This run uses the IHP SG13G2 PDK with a modified .lib file. The gates' delay, capacitance and power values were changed, so the results differ from those of the original IHP SG13G2. The other PDK files (.lef, .gds, wire RC) are unchanged.

### src/rtl/imm_decode_stage_if.sv
// imm_decode_stage_if: instruction-in / immediate-out handshake bundle for imm_decode_stage.
interface imm_decode_stage_if #(
    parameter int XLEN  = 32,
    parameter int TAG_W = 32
);
    logic             in_valid;
    logic             in_ready;
    logic [31:0]      in_instr;
    logic [TAG_W-1:0] in_tag;
    logic             out_valid;
    logic             out_ready;
    logic [XLEN-1:0]  out_imm;
    logic [2:0]       out_fmt;
    logic             out_illegal;
    logic [TAG_W-1:0] out_tag;
    modport master (
        output in_valid, in_instr, in_tag, out_ready,
        input  in_ready, out_valid, out_imm, out_fmt, out_illegal, out_tag
    );
    modport slave (
        input  in_valid, in_instr, in_tag, out_ready,
        output in_ready, out_valid, out_imm, out_fmt, out_illegal, out_tag
    );
endinterface

### src/rtl/imm_decode_stage.sv
// imm_decode_stage: registered immediate decoder with a main + skid buffer for full-rate back-pressure.
module imm_decode_stage #(
    parameter int XLEN  = 32,
    parameter int TAG_W = 32
) (
    input  logic                clk,
    input  logic                rst,
    input  logic                flush,
    input  logic                sel_en,
    input  logic [2:0]          sel,
    imm_decode_stage_if.slave   bus
);
    localparam logic [2:0] F_I = 3'd0, F_S = 3'd1, F_B = 3'd2, F_U = 3'd3, F_J = 3'd4, F_Z = 3'd5, F_N = 3'd7;
    typedef struct packed {
        logic [XLEN-1:0]  imm;
        logic [2:0]       fmt;
        logic             ill;
        logic [TAG_W-1:0] tag;
    } entry_t;
    localparam entry_t E_RST = '{imm: '0, fmt: F_N, ill: 1'b0, tag: '0};
    logic [31:0]     w_i;
    logic [2:0]      w_auto_fmt, w_fmt;
    logic            w_auto_ill, w_ill, w_acc;
    logic [31:0]     w_imm32;
    entry_t          w_new, r_main, r_skid;
    logic            r_m_valid, r_s_valid;
    assign w_i = bus.in_instr;
    always_comb begin
        w_auto_fmt = F_N;
        w_auto_ill = 1'b1;
        case (w_i[6:0])
            7'b0000011, 7'b0010011, 7'b1100111, 7'b0001111: {w_auto_fmt, w_auto_ill} = {F_I, 1'b0};
            7'b1110011: {w_auto_fmt, w_auto_ill} = {w_i[14] ? F_Z : F_I, 1'b0};
            7'b0100011: {w_auto_fmt, w_auto_ill} = {F_S, 1'b0};
            7'b1100011: {w_auto_fmt, w_auto_ill} = {F_B, 1'b0};
            7'b0110111, 7'b0010111: {w_auto_fmt, w_auto_ill} = {F_U, 1'b0};
            7'b1101111: {w_auto_fmt, w_auto_ill} = {F_J, 1'b0};
            7'b0110011: w_auto_ill = 1'b0;
            7'b0011011: {w_auto_fmt, w_auto_ill} = (XLEN == 64) ? {F_I, 1'b0} : {F_N, 1'b1};
            7'b0111011: w_auto_ill = (XLEN != 64);
            default: ;
        endcase
    end
    assign w_fmt = sel_en ? ((sel[2] & sel[1]) ? F_N : sel) : w_auto_fmt;
    assign w_ill = sel_en ? (sel[2] & sel[1]) : w_auto_ill;
    // Every format fits in 32 bits; Z has bit 31 clear so the final sign-extension keeps it zero-extended.
    assign w_imm32 = (w_fmt == F_I) ? {{20{w_i[31]}}, w_i[31:20]} :
                     (w_fmt == F_S) ? {{20{w_i[31]}}, w_i[31:25], w_i[11:7]} :
                     (w_fmt == F_B) ? {{19{w_i[31]}}, w_i[31], w_i[7], w_i[30:25], w_i[11:8], 1'b0} :
                     (w_fmt == F_U) ? {w_i[31:12], 12'b0} :
                     (w_fmt == F_J) ? {{11{w_i[31]}}, w_i[31], w_i[19:12], w_i[20], w_i[30:21], 1'b0} :
                     (w_fmt == F_Z) ? {27'b0, w_i[19:15]} : 32'b0;
    assign w_new = '{imm: XLEN'($signed(w_imm32)), fmt: w_fmt, ill: w_ill, tag: bus.in_tag};
    assign w_acc = bus.in_valid & ~r_s_valid;
    always_ff @(posedge clk or posedge rst) begin
        if (rst) begin
            r_m_valid <= 1'b0;
            r_s_valid <= 1'b0;
            r_main    <= E_RST;
            r_skid    <= E_RST;
        end else if (flush) begin
            r_m_valid <= 1'b0;
            r_s_valid <= 1'b0;
        end else if (!r_m_valid || bus.out_ready) begin
            r_m_valid <= r_s_valid | w_acc;
            r_s_valid <= 1'b0;
            if (r_s_valid) r_main <= r_skid;
            else if (w_acc) r_main <= w_new;
        end else if (w_acc) begin
            r_skid    <= w_new;
            r_s_valid <= 1'b1;
        end
    end
    assign bus.in_ready    = ~r_s_valid;
    assign bus.out_valid   = r_m_valid;
    assign bus.out_imm     = r_main.imm;
    assign bus.out_fmt     = r_main.fmt;
    assign bus.out_illegal = r_main.ill;
    assign bus.out_tag     = r_main.tag;
endmodule

### src/flat_wrapper.sv
// flat-port wrapper written by rule: the top's interface ports become plain ports
module imm_decode_stage_flat 
#(
    parameter int XLEN  = 32,
    parameter int TAG_W = 32
)
  (clk, rst, flush, sel_en, sel, bus_in_valid, bus_in_instr, bus_in_tag, bus_out_ready, bus_in_ready, bus_out_valid, bus_out_imm, bus_out_fmt, bus_out_illegal, bus_out_tag);
  imm_decode_stage_if #(.XLEN(XLEN), .TAG_W(TAG_W)) bus_i ();
  input  logic clk;
  input  logic rst;
  input  logic flush;
  input  logic sel_en;
  input  logic [2:0] sel;
  input wire logic [$bits(bus_i.in_valid)-1:0] bus_in_valid;
  input wire logic [$bits(bus_i.in_instr)-1:0] bus_in_instr;
  input wire logic [$bits(bus_i.in_tag)-1:0] bus_in_tag;
  input wire logic [$bits(bus_i.out_ready)-1:0] bus_out_ready;
  output wire logic [$bits(bus_i.in_ready)-1:0] bus_in_ready;
  output wire logic [$bits(bus_i.out_valid)-1:0] bus_out_valid;
  output wire logic [$bits(bus_i.out_imm)-1:0] bus_out_imm;
  output wire logic [$bits(bus_i.out_fmt)-1:0] bus_out_fmt;
  output wire logic [$bits(bus_i.out_illegal)-1:0] bus_out_illegal;
  output wire logic [$bits(bus_i.out_tag)-1:0] bus_out_tag;
  assign bus_i.in_valid = bus_in_valid;
  assign bus_i.in_instr = bus_in_instr;
  assign bus_i.in_tag = bus_in_tag;
  assign bus_i.out_ready = bus_out_ready;
  assign bus_in_ready = bus_i.in_ready;
  assign bus_out_valid = bus_i.out_valid;
  assign bus_out_imm = bus_i.out_imm;
  assign bus_out_fmt = bus_i.out_fmt;
  assign bus_out_illegal = bus_i.out_illegal;
  assign bus_out_tag = bus_i.out_tag;
  imm_decode_stage #(.XLEN(XLEN), .TAG_W(TAG_W)) u_core (.clk(clk), .rst(rst), .flush(flush), .sel_en(sel_en), .sel(sel), .bus(bus_i));
endmodule
### config.mk
export PLATFORM = ihp-sg13g2
export DESIGN_NAME = imm_decode_stage_flat
export DESIGN_NICKNAME = d
export VERILOG_FILES = /design/src/rtl/imm_decode_stage_if.sv /design/src/rtl/imm_decode_stage.sv /design/src/flat_wrapper.sv
export SDC_FILE = /design/constraint.sdc
export NUM_CORES = 1
export LEC_CHECK = 0
export BUFFER_PORTS_ARGS = -buffer_cell sg13g2_buf_2
export CAP_MARGIN = 0
export CORE_UTILIZATION = 51
export CTS_BUF_LIST = sg13g2_buf_8
export CTS_CLUSTER_DIAMETER = 80
export DETAILED_ROUTE_END_ITERATION = 16
export LIB_FILES = /design/modified/sg13g2_stdcell_typ_1p20V_25C.lib
export PLACE_DENSITY_LB_ADDON = 0.1
export SLEW_MARGIN = 40
export SYNTH_ARGS = -nofsm -noshare
export SYNTH_HDL_FRONTEND = slang
export SYNTH_SLANG_ARGS = --single-unit
export TNS_END_PERCENT = 30
### constraint.sdc
create_clock -name clk -period 6.68 [get_ports clk]
set_clock_uncertainty 0.05 [all_clocks]
set_input_delay 1.336 -clock clk [delete_from_list [all_inputs] [get_ports clk]]
set_output_delay 1.336 -clock clk [all_outputs]
set_load 0.1 [all_outputs]
### ihp-sg13g2_excerpts/config.mk
# From ihp-sg13g2/config.mk (excerpt)
# A value set with ?= is a default, which the design's own settings replace.
export DONT_USE_CELLS += \
sg13g2_lgcp_1 \
sg13g2_sighold \
sg13g2_slgcp_1 \
sg13g2_dfrbp_2
export CORE_MARGIN ?= 17.5
export PLACE_DENSITY ?= 0.65
export MIN_ROUTING_LAYER    ?= Metal2
export MAX_ROUTING_LAYER    ?= Metal5
### ihp-sg13g2_excerpts/tech.lef
# From ihp-sg13g2/lef/sg13g2_tech.lef (excerpt)
LAYER Metal1
  TYPE ROUTING ;
  DIRECTION HORIZONTAL ;
  PITCH 0.42 ;
  WIDTH 0.16 ;
END Metal1
LAYER Metal2
  TYPE ROUTING ;
  DIRECTION VERTICAL ;
  PITCH 0.48 ;
  WIDTH 0.20 ;
END Metal2
LAYER Metal3
  TYPE ROUTING ;
  DIRECTION HORIZONTAL ;
  PITCH 0.42 ;
  WIDTH 0.20 ;
END Metal3
LAYER Metal4
  TYPE ROUTING ;
  DIRECTION VERTICAL ;
  PITCH 0.48 ;
  WIDTH 0.20 ;
END Metal4
LAYER Metal5
  TYPE ROUTING ;
  DIRECTION HORIZONTAL ;
  PITCH 0.42 ;
  WIDTH 0.20 ;
END Metal5
# From ihp-sg13g2/lef/sg13g2_stdcell.lef (excerpt)
SITE CoreSite
  CLASS CORE ;
  SIZE 0.48 BY 3.78 ;
END CoreSite
### ihp-sg13g2_excerpts/setRC.tcl
# From ihp-sg13g2/setRC.tcl (excerpt)
# kohm/um and pF/um, for estimates until the routed wires are extracted.
set_layer_rc -layer Metal2 -resistance 2.53519E-03 -capacitance 1.69121E-04
set_layer_rc -layer Metal3 -resistance 1.54329E-03 -capacitance 1.82832E-04
set_layer_rc -layer Metal4 -resistance 6.31424E-04 -capacitance 1.66454E-04
set_layer_rc -layer Metal5 -resistance 6.84051E-04 -capacitance 8.57431E-05
set_wire_rc -signal -resistance 2.07259E-03 -capacitance 1.73072E-04
set_wire_rc -clock -resistance 2.48603E-03 -capacitance 1.44812E-04
### ihp-sg13g2_excerpts/modified/cells.lib
/* modified .lib: these are not the original PDK's values */
/* Excerpt of the modified library that the flow read. It holds, for a selection of cell families,
   the type with the most instances after synthesis. It also covers part of the worst setup path
   after synthesis. Some of that path's arcs have their delay table, with only the index points near
   the path's slews and loads. Of an arc's conditions, only those that set its delay on the path are
   kept. The other tables are samples, cut to their first index points. Everything else is left out.
   */
/* /design/modified/sg13g2_stdcell_typ_1p20V_25C.lib (modified) */
library (sg13g2_stdcell_typ_1p20V_25C) {
  delay_model : table_lookup;
  capacitive_load_unit (1,pf);
  leakage_power_unit : "1pW";
  time_unit : "1ns";
  voltage_unit : "1V";
  nom_voltage : 1.2;
  power_lut_template (POWER_7x7ds1) {
    variable_1 : input_transition_time;
    variable_2 : total_output_net_capacitance;
  }
  lu_table_template (TIMING_DELAY_7x7ds1) {
    variable_1 : input_net_transition;
    variable_2 : total_output_net_capacitance;
  }
  power_lut_template (passive_POWER_7x1ds1) {
    variable_1 : input_transition_time;
  }
  cell (sg13g2_a22oi_1) {
    area : 10.8486;
    cell_leakage_power : 112.481;
    pin (Y) {
      direction : "output";
      function : "!((A1*A2)+(B1*B2))";
      timing () {
        related_pin : "B1";
        timing_sense : negative_unate;
        timing_type : combinational;
        when : "(A1 * !A2)";
        cell_fall (TIMING_DELAY_7x7ds1) {
          index_1 ("0.0186, 0.0966");
          index_2 ("0.001, 0.0234");
          values ( \
            "0.0322174, 0.108669", \
            "0.0533606, 0.139215" \
          );
        }
      }
    }
    pin (A1) {
      direction : "input";
      capacitance : 0.00422091;
    }
    pin (A2) {
      direction : "input";
      capacitance : 0.00421014;
    }
    pin (B1) {
      direction : "input";
      capacitance : 0.0041315;
    }
    pin (B2) {
      direction : "input";
      capacitance : 0.00410093;
    }
  }
  cell (sg13g2_and2_1) {
    area : 9.072;
    cell_leakage_power : 174.765;
    pin (X) {
      direction : "output";
      function : "(A*B)";
    }
    pin (A) {
      direction : "input";
      capacitance : 0.00310192;
    }
    pin (B) {
      direction : "input";
      capacitance : 0.00309407;
    }
  }
  cell (sg13g2_and3_2) {
    area : 12.7008;
    pin (X) {
      direction : "output";
      function : "(A*B*C)";
      timing () {
        related_pin : "A";
        timing_sense : positive_unate;
        timing_type : combinational;
        cell_fall (TIMING_DELAY_7x7ds1) {
          index_1 ("0.0186, 0.0966");
          index_2 ("0.001, 0.0468");
          values ( \
            "0.0577921, 0.109536", \
            "0.0885337, 0.141066" \
          );
        }
      }
    }
    pin (A) {
      direction : "input";
      capacitance : 0.00311644;
    }
    pin (B) {
      direction : "input";
      capacitance : 0.00307923;
    }
    pin (C) {
      direction : "input";
      capacitance : 0.00308396;
    }
  }
  cell (sg13g2_buf_1) {
    area : 7.2576;
    cell_leakage_power : 68.3965;
    pin (X) {
      direction : "output";
      function : "A";
    }
    pin (A) {
      direction : "input";
      capacitance : 0.00219549;
    }
  }
  cell (sg13g2_buf_2) {
    area : 9.072;
    pin (X) {
      direction : "output";
      function : "A";
      timing () {
        related_pin : "A";
        timing_sense : positive_unate;
        timing_type : combinational;
        cell_rise (TIMING_DELAY_7x7ds1) {
          index_1 ("0.0186, 0.0966, 0.174");
          index_2 ("0.001, 0.0468");
          values ( \
            "0.0515828, 0.116106", \
            "0.0860277, 0.151545", \
            "0.108314, 0.175195" \
          );
        }
      }
    }
    pin (A) {
      direction : "input";
      capacitance : 0.00254068;
    }
  }
  cell (sg13g2_dfrbpq_1) {
    area : 48.9888;
    cell_leakage_power : 352.256;
    pin (Q) {
      direction : "output";
      function : "IQ";
      timing () {
        related_pin : "CLK";
        timing_sense : non_unate;
        timing_type : rising_edge;
        cell_rise (TIMING_DELAY_7x7ds1) {
          index_1 ("0.0186, 0.0966");
          index_2 ("0.001, 0.0234, 0.039");
          values ( \
            "0.175069, 0.248143, 0.296657", \
            "0.217149, 0.290866, 0.33951" \
          );
        }
      }
    }
    pin (CLK) {
      direction : "input";
      capacitance : 0.00337901;
      internal_power () {
        rise_power (passive_POWER_7x1ds1) {
          index_1 ("0.0186, 0.0966, 0.174");
          values ( \
            "0.0130352, 0.0125794, 0.0126105" \
          );
        }
      }
    }
    pin (D) {
      direction : "input";
      capacitance : 0.00173194;
    }
    pin (RESET_B) {
      direction : "input";
      capacitance : 0.00620573;
    }
    ff (IQ,IQN) {
      clear : "RESET_B'";
      clocked_on : "CLK";
      next_state : "D";
    }
  }
  cell (sg13g2_inv_1) {
    area : 5.4432;
    cell_leakage_power : 49.1425;
    pin (Y) {
      direction : "output";
      function : "!(A)";
      timing () {
        related_pin : "A";
        timing_sense : negative_unate;
        timing_type : combinational;
        cell_rise (TIMING_DELAY_7x7ds1) {
          index_1 ("0.0186, 0.0966, 0.174");
          index_2 ("0.001, 0.0234");
          values ( \
            "0.0143953, 0.0594278", \
            "0.0278834, 0.0891653", \
            "0.0346215, 0.112721" \
          );
        }
      }
    }
    pin (A) {
      direction : "input";
      capacitance : 0.00367034;
    }
  }
  cell (sg13g2_mux2_1) {
    area : 18.144;
    cell_leakage_power : 261.119;
    pin (X) {
      direction : "output";
      function : "(!S*A0)+(S*A1)";
      timing () {
        related_pin : "A0";
        timing_sense : positive_unate;
        timing_type : combinational;
        cell_rise (TIMING_DELAY_7x7ds1) {
          index_1 ("0.0186, 0.0966");
          index_2 ("0.001, 0.0234, 0.039");
          values ( \
            "0.0536561, 0.101618, 0.131766", \
            "0.0777754, 0.125964, 0.156177" \
          );
        }
      }
      internal_power () {
        related_pin : "S";
        rise_power (POWER_7x7ds1) {
          index_1 ("0.0186, 0.0966, 0.174");
          index_2 ("0.001, 0.0234");
          values ( \
            "0.0139782, 0.0145643", \
            "0.0138376, 0.014394", \
            "0.0137895, 0.0142369" \
          );
        }
      }
    }
    pin (A0) {
      direction : "input";
      capacitance : 0.00322544;
    }
    pin (A1) {
      direction : "input";
      capacitance : 0.00334615;
    }
    pin (S) {
      direction : "input";
      capacitance : 0.00585836;
    }
  }
  cell (sg13g2_nand2_1) {
    area : 7.2576;
    cell_leakage_power : 99.1196;
    pin (Y) {
      direction : "output";
      function : "!(A*B)";
    }
    pin (A) {
      direction : "input";
      capacitance : 0.00337654;
    }
    pin (B) {
      direction : "input";
      capacitance : 0.0034844;
    }
  }
  cell (sg13g2_nand2b_2) {
    area : 14.5152;
    pin (Y) {
      direction : "output";
      function : "!(!A_N*B)";
      timing () {
        related_pin : "A_N";
        timing_sense : positive_unate;
        timing_type : combinational;
        cell_fall (TIMING_DELAY_7x7ds1) {
          index_1 ("0.0186, 0.0966");
          index_2 ("0.001, 0.0468, 0.078");
          values ( \
            "0.0732658, 0.163763, 0.221827", \
            "0.106477, 0.197169, 0.255308" \
          );
        }
      }
    }
    pin (A_N) {
      direction : "input";
      capacitance : 0.00257363;
    }
    pin (B) {
      direction : "input";
      capacitance : 0.00657032;
    }
  }
  cell (sg13g2_nor2_1) {
    area : 7.2576;
    cell_leakage_power : 59.7049;
    pin (Y) {
      direction : "output";
      function : "!(A+B)";
    }
    pin (A) {
      direction : "input";
      capacitance : 0.00407451;
    }
    pin (B) {
      direction : "input";
      capacitance : 0.00391154;
    }
  }
  cell (sg13g2_nor4_2) {
    area : 21.7728;
    pin (Y) {
      direction : "output";
      function : "!(A+B+C+D)";
      timing () {
        related_pin : "C";
        timing_sense : negative_unate;
        timing_type : combinational;
        cell_rise (TIMING_DELAY_7x7ds1) {
          index_1 ("0.0186, 0.0966, 0.174");
          index_2 ("0.001, 0.0468");
          values ( \
            "0.0997237, 0.399492", \
            "0.12553, 0.427966", \
            "0.142877, 0.45444" \
          );
        }
      }
    }
    pin (A) {
      direction : "input";
      capacitance : 0.0077169;
    }
    pin (B) {
      direction : "input";
      capacitance : 0.00766099;
    }
    pin (C) {
      direction : "input";
      capacitance : 0.00760056;
    }
    pin (D) {
      direction : "input";
      capacitance : 0.00741552;
    }
  }
  cell (sg13g2_o21ai_1) {
    area : 9.072;
    cell_leakage_power : 87.3816;
    pin (Y) {
      direction : "output";
      function : "!((A1+A2)*B1)";
      timing () {
        related_pin : "A1";
        timing_sense : negative_unate;
        timing_type : combinational;
        cell_fall (TIMING_DELAY_7x7ds1) {
          index_1 ("0.0186, 0.0966");
          index_2 ("0.001, 0.0234, 0.039");
          values ( \
            "0.0324399, 0.0989688, 0.144267", \
            "0.0512485, 0.123588, 0.169214" \
          );
        }
      }
      internal_power () {
        related_pin : "B1";
        rise_power (POWER_7x7ds1) {
          index_1 ("0.0186, 0.0966, 0.174");
          index_2 ("0.001, 0.0234, 0.039");
          values ( \
            "0.0029517, 0.0038468, 0.00383351", \
            "0.00268439, 0.00343542, 0.00350335", \
            "0.00294282, 0.0031833, 0.00342096" \
          );
        }
      }
    }
    pin (A1) {
      direction : "input";
      capacitance : 0.00323669;
    }
    pin (A2) {
      direction : "input";
      capacitance : 0.00320698;
    }
    pin (B1) {
      direction : "input";
      capacitance : 0.00308124;
    }
  }
  cell (sg13g2_or2_1) {
    area : 9.072;
    cell_leakage_power : 136.725;
    pin (X) {
      direction : "output";
      function : "(A+B)";
      timing () {
        related_pin : "A";
        timing_sense : positive_unate;
        timing_type : combinational;
        cell_rise (TIMING_DELAY_7x7ds1) {
          index_1 ("0.0966, 0.174, 0.3294");
          index_2 ("0.001, 0.0234");
          values ( \
            "0.106625, 0.182432", \
            "0.133947, 0.210745", \
            "0.173494, 0.252454" \
          );
        }
      }
    }
    pin (A) {
      direction : "input";
      capacitance : 0.00293781;
    }
    pin (B) {
      direction : "input";
      capacitance : 0.00273357;
    }
  }
}
Results with the modified .lib:
Cells and area after synthesis, for the excerpt's cell types.
Cells by type: dfrbpq_1 (number 138, total area 6760.5 µm²); o21ai_1 (number 90, total area 816.5 µm²); nand2_1 (number 87, total area 631.4 µm²); a22oi_1 (number 52, total area 564.1 µm²); and2_1 (number 41, total area 372.0 µm²); inv_1 (number 41, total area 223.2 µm²); mux2_1 (number 40, total area 725.8 µm²); buf_1 (number 39, total area 283.0 µm²); nor2_1 (number 9, total area 65.3 µm²); buf_2 (number 7, total area 63.5 µm²); nor4_2 (number 3, total area 65.3 µm²); or2_1 (number 3, total area 27.2 µm²); nand2b_2 (number 1, total area 14.5 µm²); and3_2 (number 1, total area 12.7 µm²); other types (14) (number 117, total area 1199.3 µm²); all cells (number 669, total area 11824.3 µm²).

Slew, load and delay along the worst setup path after synthesis. No wires, ideal clock.

Path kind: input to register. Input arrival: 1.3360 ns.

Arcs: buf_8 (arc A to X, edge in and out fall to fall, slew at the input 0.0000 ns, fanout 7, load 0.0226 pF, cell delay 0.0568 ns); nand2b_2 (arc A_N to Y, edge in and out fall to fall, slew at the input 0.0216 ns, fanout 6, load 0.0295 pF, cell delay 0.1308 ns); and3_2 (arc A to X, edge in and out fall to fall, slew at the input 0.0890 ns, fanout 2, load 0.0113 pF, cell delay 0.0974 ns); nor4_2 (arc C to Y, edge in and out fall to rise, slew at the input 0.0277 ns, fanout 3, load 0.0183 pF, cell delay 0.2159 ns); or2_1 (arc A to X, edge in and out rise to rise, slew at the input 0.2327 ns, fanout 1, load 0.0026 pF, cell delay 0.1544 ns); buf_2 (arc A to X, edge in and out rise to rise, slew at the input 0.0335 ns, fanout 6, load 0.0216 pF, cell delay 0.0873 ns); o21ai_1 (arc A1 to Y, edge in and out rise to fall, slew at the input 0.0511 ns, fanout 1, load 0.0034 pF, cell delay 0.0478 ns); buf_4 (arc A to X, edge in and out fall to fall, slew at the input 0.0306 ns, fanout 5, load 0.0174 pF, cell delay 0.0732 ns); a21oi_1 (arc A2 to Y, edge in and out fall to rise, slew at the input 0.0264 ns, fanout 2, load 0.0069 pF, cell delay 0.0759 ns); buf_2 (arc A to X, edge in and out rise to rise, slew at the input 0.0743 ns, fanout 10, load 0.0432 pF, cell delay 0.1363 ns); a22oi_1 (arc B1 to Y, edge in and out rise to fall, slew at the input 0.0897 ns, fanout 1, load 0.0017 pF, cell delay 0.0543 ns).

Arrival: 2.4660 ns. Required time: 6.4875 ns. Setup slack: 4.0215 ns.

Results with the modified .lib:
==> impl_metrics.yaml <==
pwr:
  p_int_uw: 2710
  sw_frac_of_total_pct: 20.3
  pwr-share-clk_pct: 36.3
  p_comb_share_pct: 16.2
  leakage_uw: 0.594
  ir_drop_uv: 2830
  power_density_nw_per_um2: 236
  p_sw_uw: 690
  pwr-share-seq_pct: 47.5
logic_synthesis:
  ys_ff_latch: 138
  synth_warnings: 1
  synth_ff_type: "dfrbpq_1"
  syn_area_um2: 11800
  synth_cell_types: 28
  netlist_instances: 669
  synthesis.nets: 742
  syn_avg_cell_area_um2: 17.7
  synth_seq_area_share_pct: 57.2
routing:
  drtPass1Iterations: 4
  drt-initial-drc-count: 295
  routedWlPerCell_um: 27.4
  drc: 0
  via_per_inst: 6.14
  wl_um: 24500
  num_vias: 5492
  ant_nets: 0
timing:
  min_period_over_period_pct: 44.1
  whs_ns: 0.240
  finalMaxSlewViolations: 0
  relSlewSlack_pct: 86.6
  rsz0062_at_grt: "no"
  drv_fanout: 1
  tightest_slew_ns: 0.337
  period_minus_slack_ns: 2.95
  tns_ns: 0
  report.final.setup_viol: 0
  final-hold-violation-count: 0
  timing.fmax_mhz: 339
floorplanning:
  tap_cells: 0
  start_util_pct: 52.9
  fp.dieArea_um2: 35100
  die_h_um: 187
  row_count: 39
  die_width_um: 187
  num_io_pins: 143
  coreArea_um2: 22400
clock_network:
  cts.repair.resized: 0
  cts_max_level: 5
  clockBufferDepth: 3
  cts_tree: "built"
  clkLatencyLatePin_ns: 0.27
  clk_pin_slew_ns: 0.02
  cts_hold_buf: 0
  cts_root_buf: "buf_8"
  cts.sinks: 138
  numCtsBuffers: 49
  cts_setup_buffers: 0
worst_hold_path:
  min_to: "u_core.bus.out_illegal"
  min_path_cells: 2
  hold_path.startpoint: "u_core.bus.out_illegal"
  hp-class: "flop to flop"
setup_path:
  startpoint_type: "input pin"
  critPathMaxFanout: 8
  cp.arrival_ns: 3.04
  worst_r2r_path_depth: 9
  crit_type: "input pin to flop"
  critPathRequiredTime_ns: 6.77
  r2r_end: "u_core.r_skid[22]"
  reg2reg_from: "u_core.r_s_valid"
  endpoint_kind: "flop"
  rrSetupSlack_ns: 4.56
finish:
  fin_cells: 895
  nNetsFinal: 960
  diodes: 0
  n_fill_cell: 1125
  postLayoutCoreUtil_pct: 64.5
  design_area_um2: 14400
  area_growth_syn_to_layout_pct: 22.0
  drive_gt1_share_pct: 23.4
placed_design:
  dp.final_hpwl_um: 18800
  gp_congestion: 0.521
  detailed_place.area_um2: 13200
  io_buffers: 142
  place_inst: 836
run:
  maxCapViolCount: 0
global_routing:
  grt_first_pass_wirelength_um: 39000
  grt_use_total_pct: 9.45
  grt_antenna_before_repair: 0
  grt_start_max_net_pins: 17
  grt_pass1_vias: 5762
  grt_overflow: 0
status:
  failed_checks: "fanout limit"
  outcome: "complete, but fails checks"
## critical path: stages
cell and delay [ns]:
buf_2 0.05, nand2b_1 0.15, nor3_1 0.18, nand2_1 0.26, buf_1 0.20, buf_1 0.16
buf_1 0.17, buf_1 0.18, buf_1 0.22, mux2_1 0.13
## synth_stat cells, drive strengths merged, types with 5 or more instances
cell      n  area, µm²
a21oi    51        463
a22oi    52        564
and2     41        372
and3      6       76.2
buf      52        452
dfrbpq  138       6760
inv      41        223
mux2     40        726
nand2    95        719
nand2b   12        114
nand3    15        136
nand3b    5       63.5
nor2     12       98.0
nor3      6       68.9
o21ai    90        816
## metrics by stage
| stage | setup WS (ns) | power, µW |
|---|---|---|
| floorplan | 3.00 | 2030 |
| global placement | 3.58 | 2160 |
| detailed placement | 3.47 | 2170 |
| CTS | 3.77 | 3410 |
| global route | 3.64 | 3490 |
| finish | 3.73 | 3400 |
## cells in the final DEF, fill, tap and decap left out, drive strengths merged
master / count
buf: 268
dfrbpq: 138
nand2: 95
o21ai: 90
a22oi: 52
inv: 51
a21oi: 51
and2: 41
mux2: 40
nand3: 15
nand2b: 12
nor2: 12
and3: 6
nor3: 6
nand3b: 5
or2: 3
nor2b: 3
nor4: 3
a21o: 3
a221oi: 1
## registers in the layout, indices dropped and copies added (netlist names)
name and flops:
u_core.bus.out_tag 32, u_core.bus.out_imm 32, u_core.bus.out_fmt 3, u_core.bus.out_valid 1, u_core.r_s_valid 1, u_core.bus.out_illegal 1, u_core.r_skid 68
## power groups by stage
stage	combinational, µW	clock [µW]	sequential, µW
after floorplan	208	0	1830
after global placement	545	0	1620
after detailed placement	551	0	1620
after CTS	554	1240	1620
after global routing	579	1280	1630
final	550	1230	1610
## cells by family after synthesis
logic type      share of synthesized area (%)
simple gates                             14.9
buf+inv                                  5.71
compound gates                           16.0
flops                                    57.2
mux                                      6.14
## area by class of cell
class	instances	area, µm²	share of cell area, %
multi-input cells	438	4390	30.4
inverters	41	223	1.55
clock inverters	10	54.4	0.377
clock buffers	49	1160	8.01
repair buffers	219	1850	12.8
flip-flops and latches	138	6760	46.8
## worst max path at each step
stage,start,to,slack [ns],cells after the start
final,bus_out_ready,u_core.r_skid[22],3.73,10
after global routing,bus_out_ready,u_core.r_skid[20],3.64,10
after CTS,bus_out_ready,u_core.r_skid[20],3.77,10
after detailed placement,bus_out_ready,u_core.r_skid[24],3.47,10
after global placement,bus_out_ready,u_core.r_skid[25],3.58,10
after floorplan,rst,u_core.bus.out_fmt[0],3.00,1
## layer usage
layer / global-route usage, % / routed length [µm] / share of wire, % / up-vias
Metal1: - / - / - / 2845
Metal2: 23.8 / 13000 / 53 / 2542
Metal3: 14.9 / 10900 / 44 / 105
Metal4: 0.113 / 613 / 2.5 / 0
Metal5: 0 / 0 / 0 / -
(Power assumes the default switching activity.)
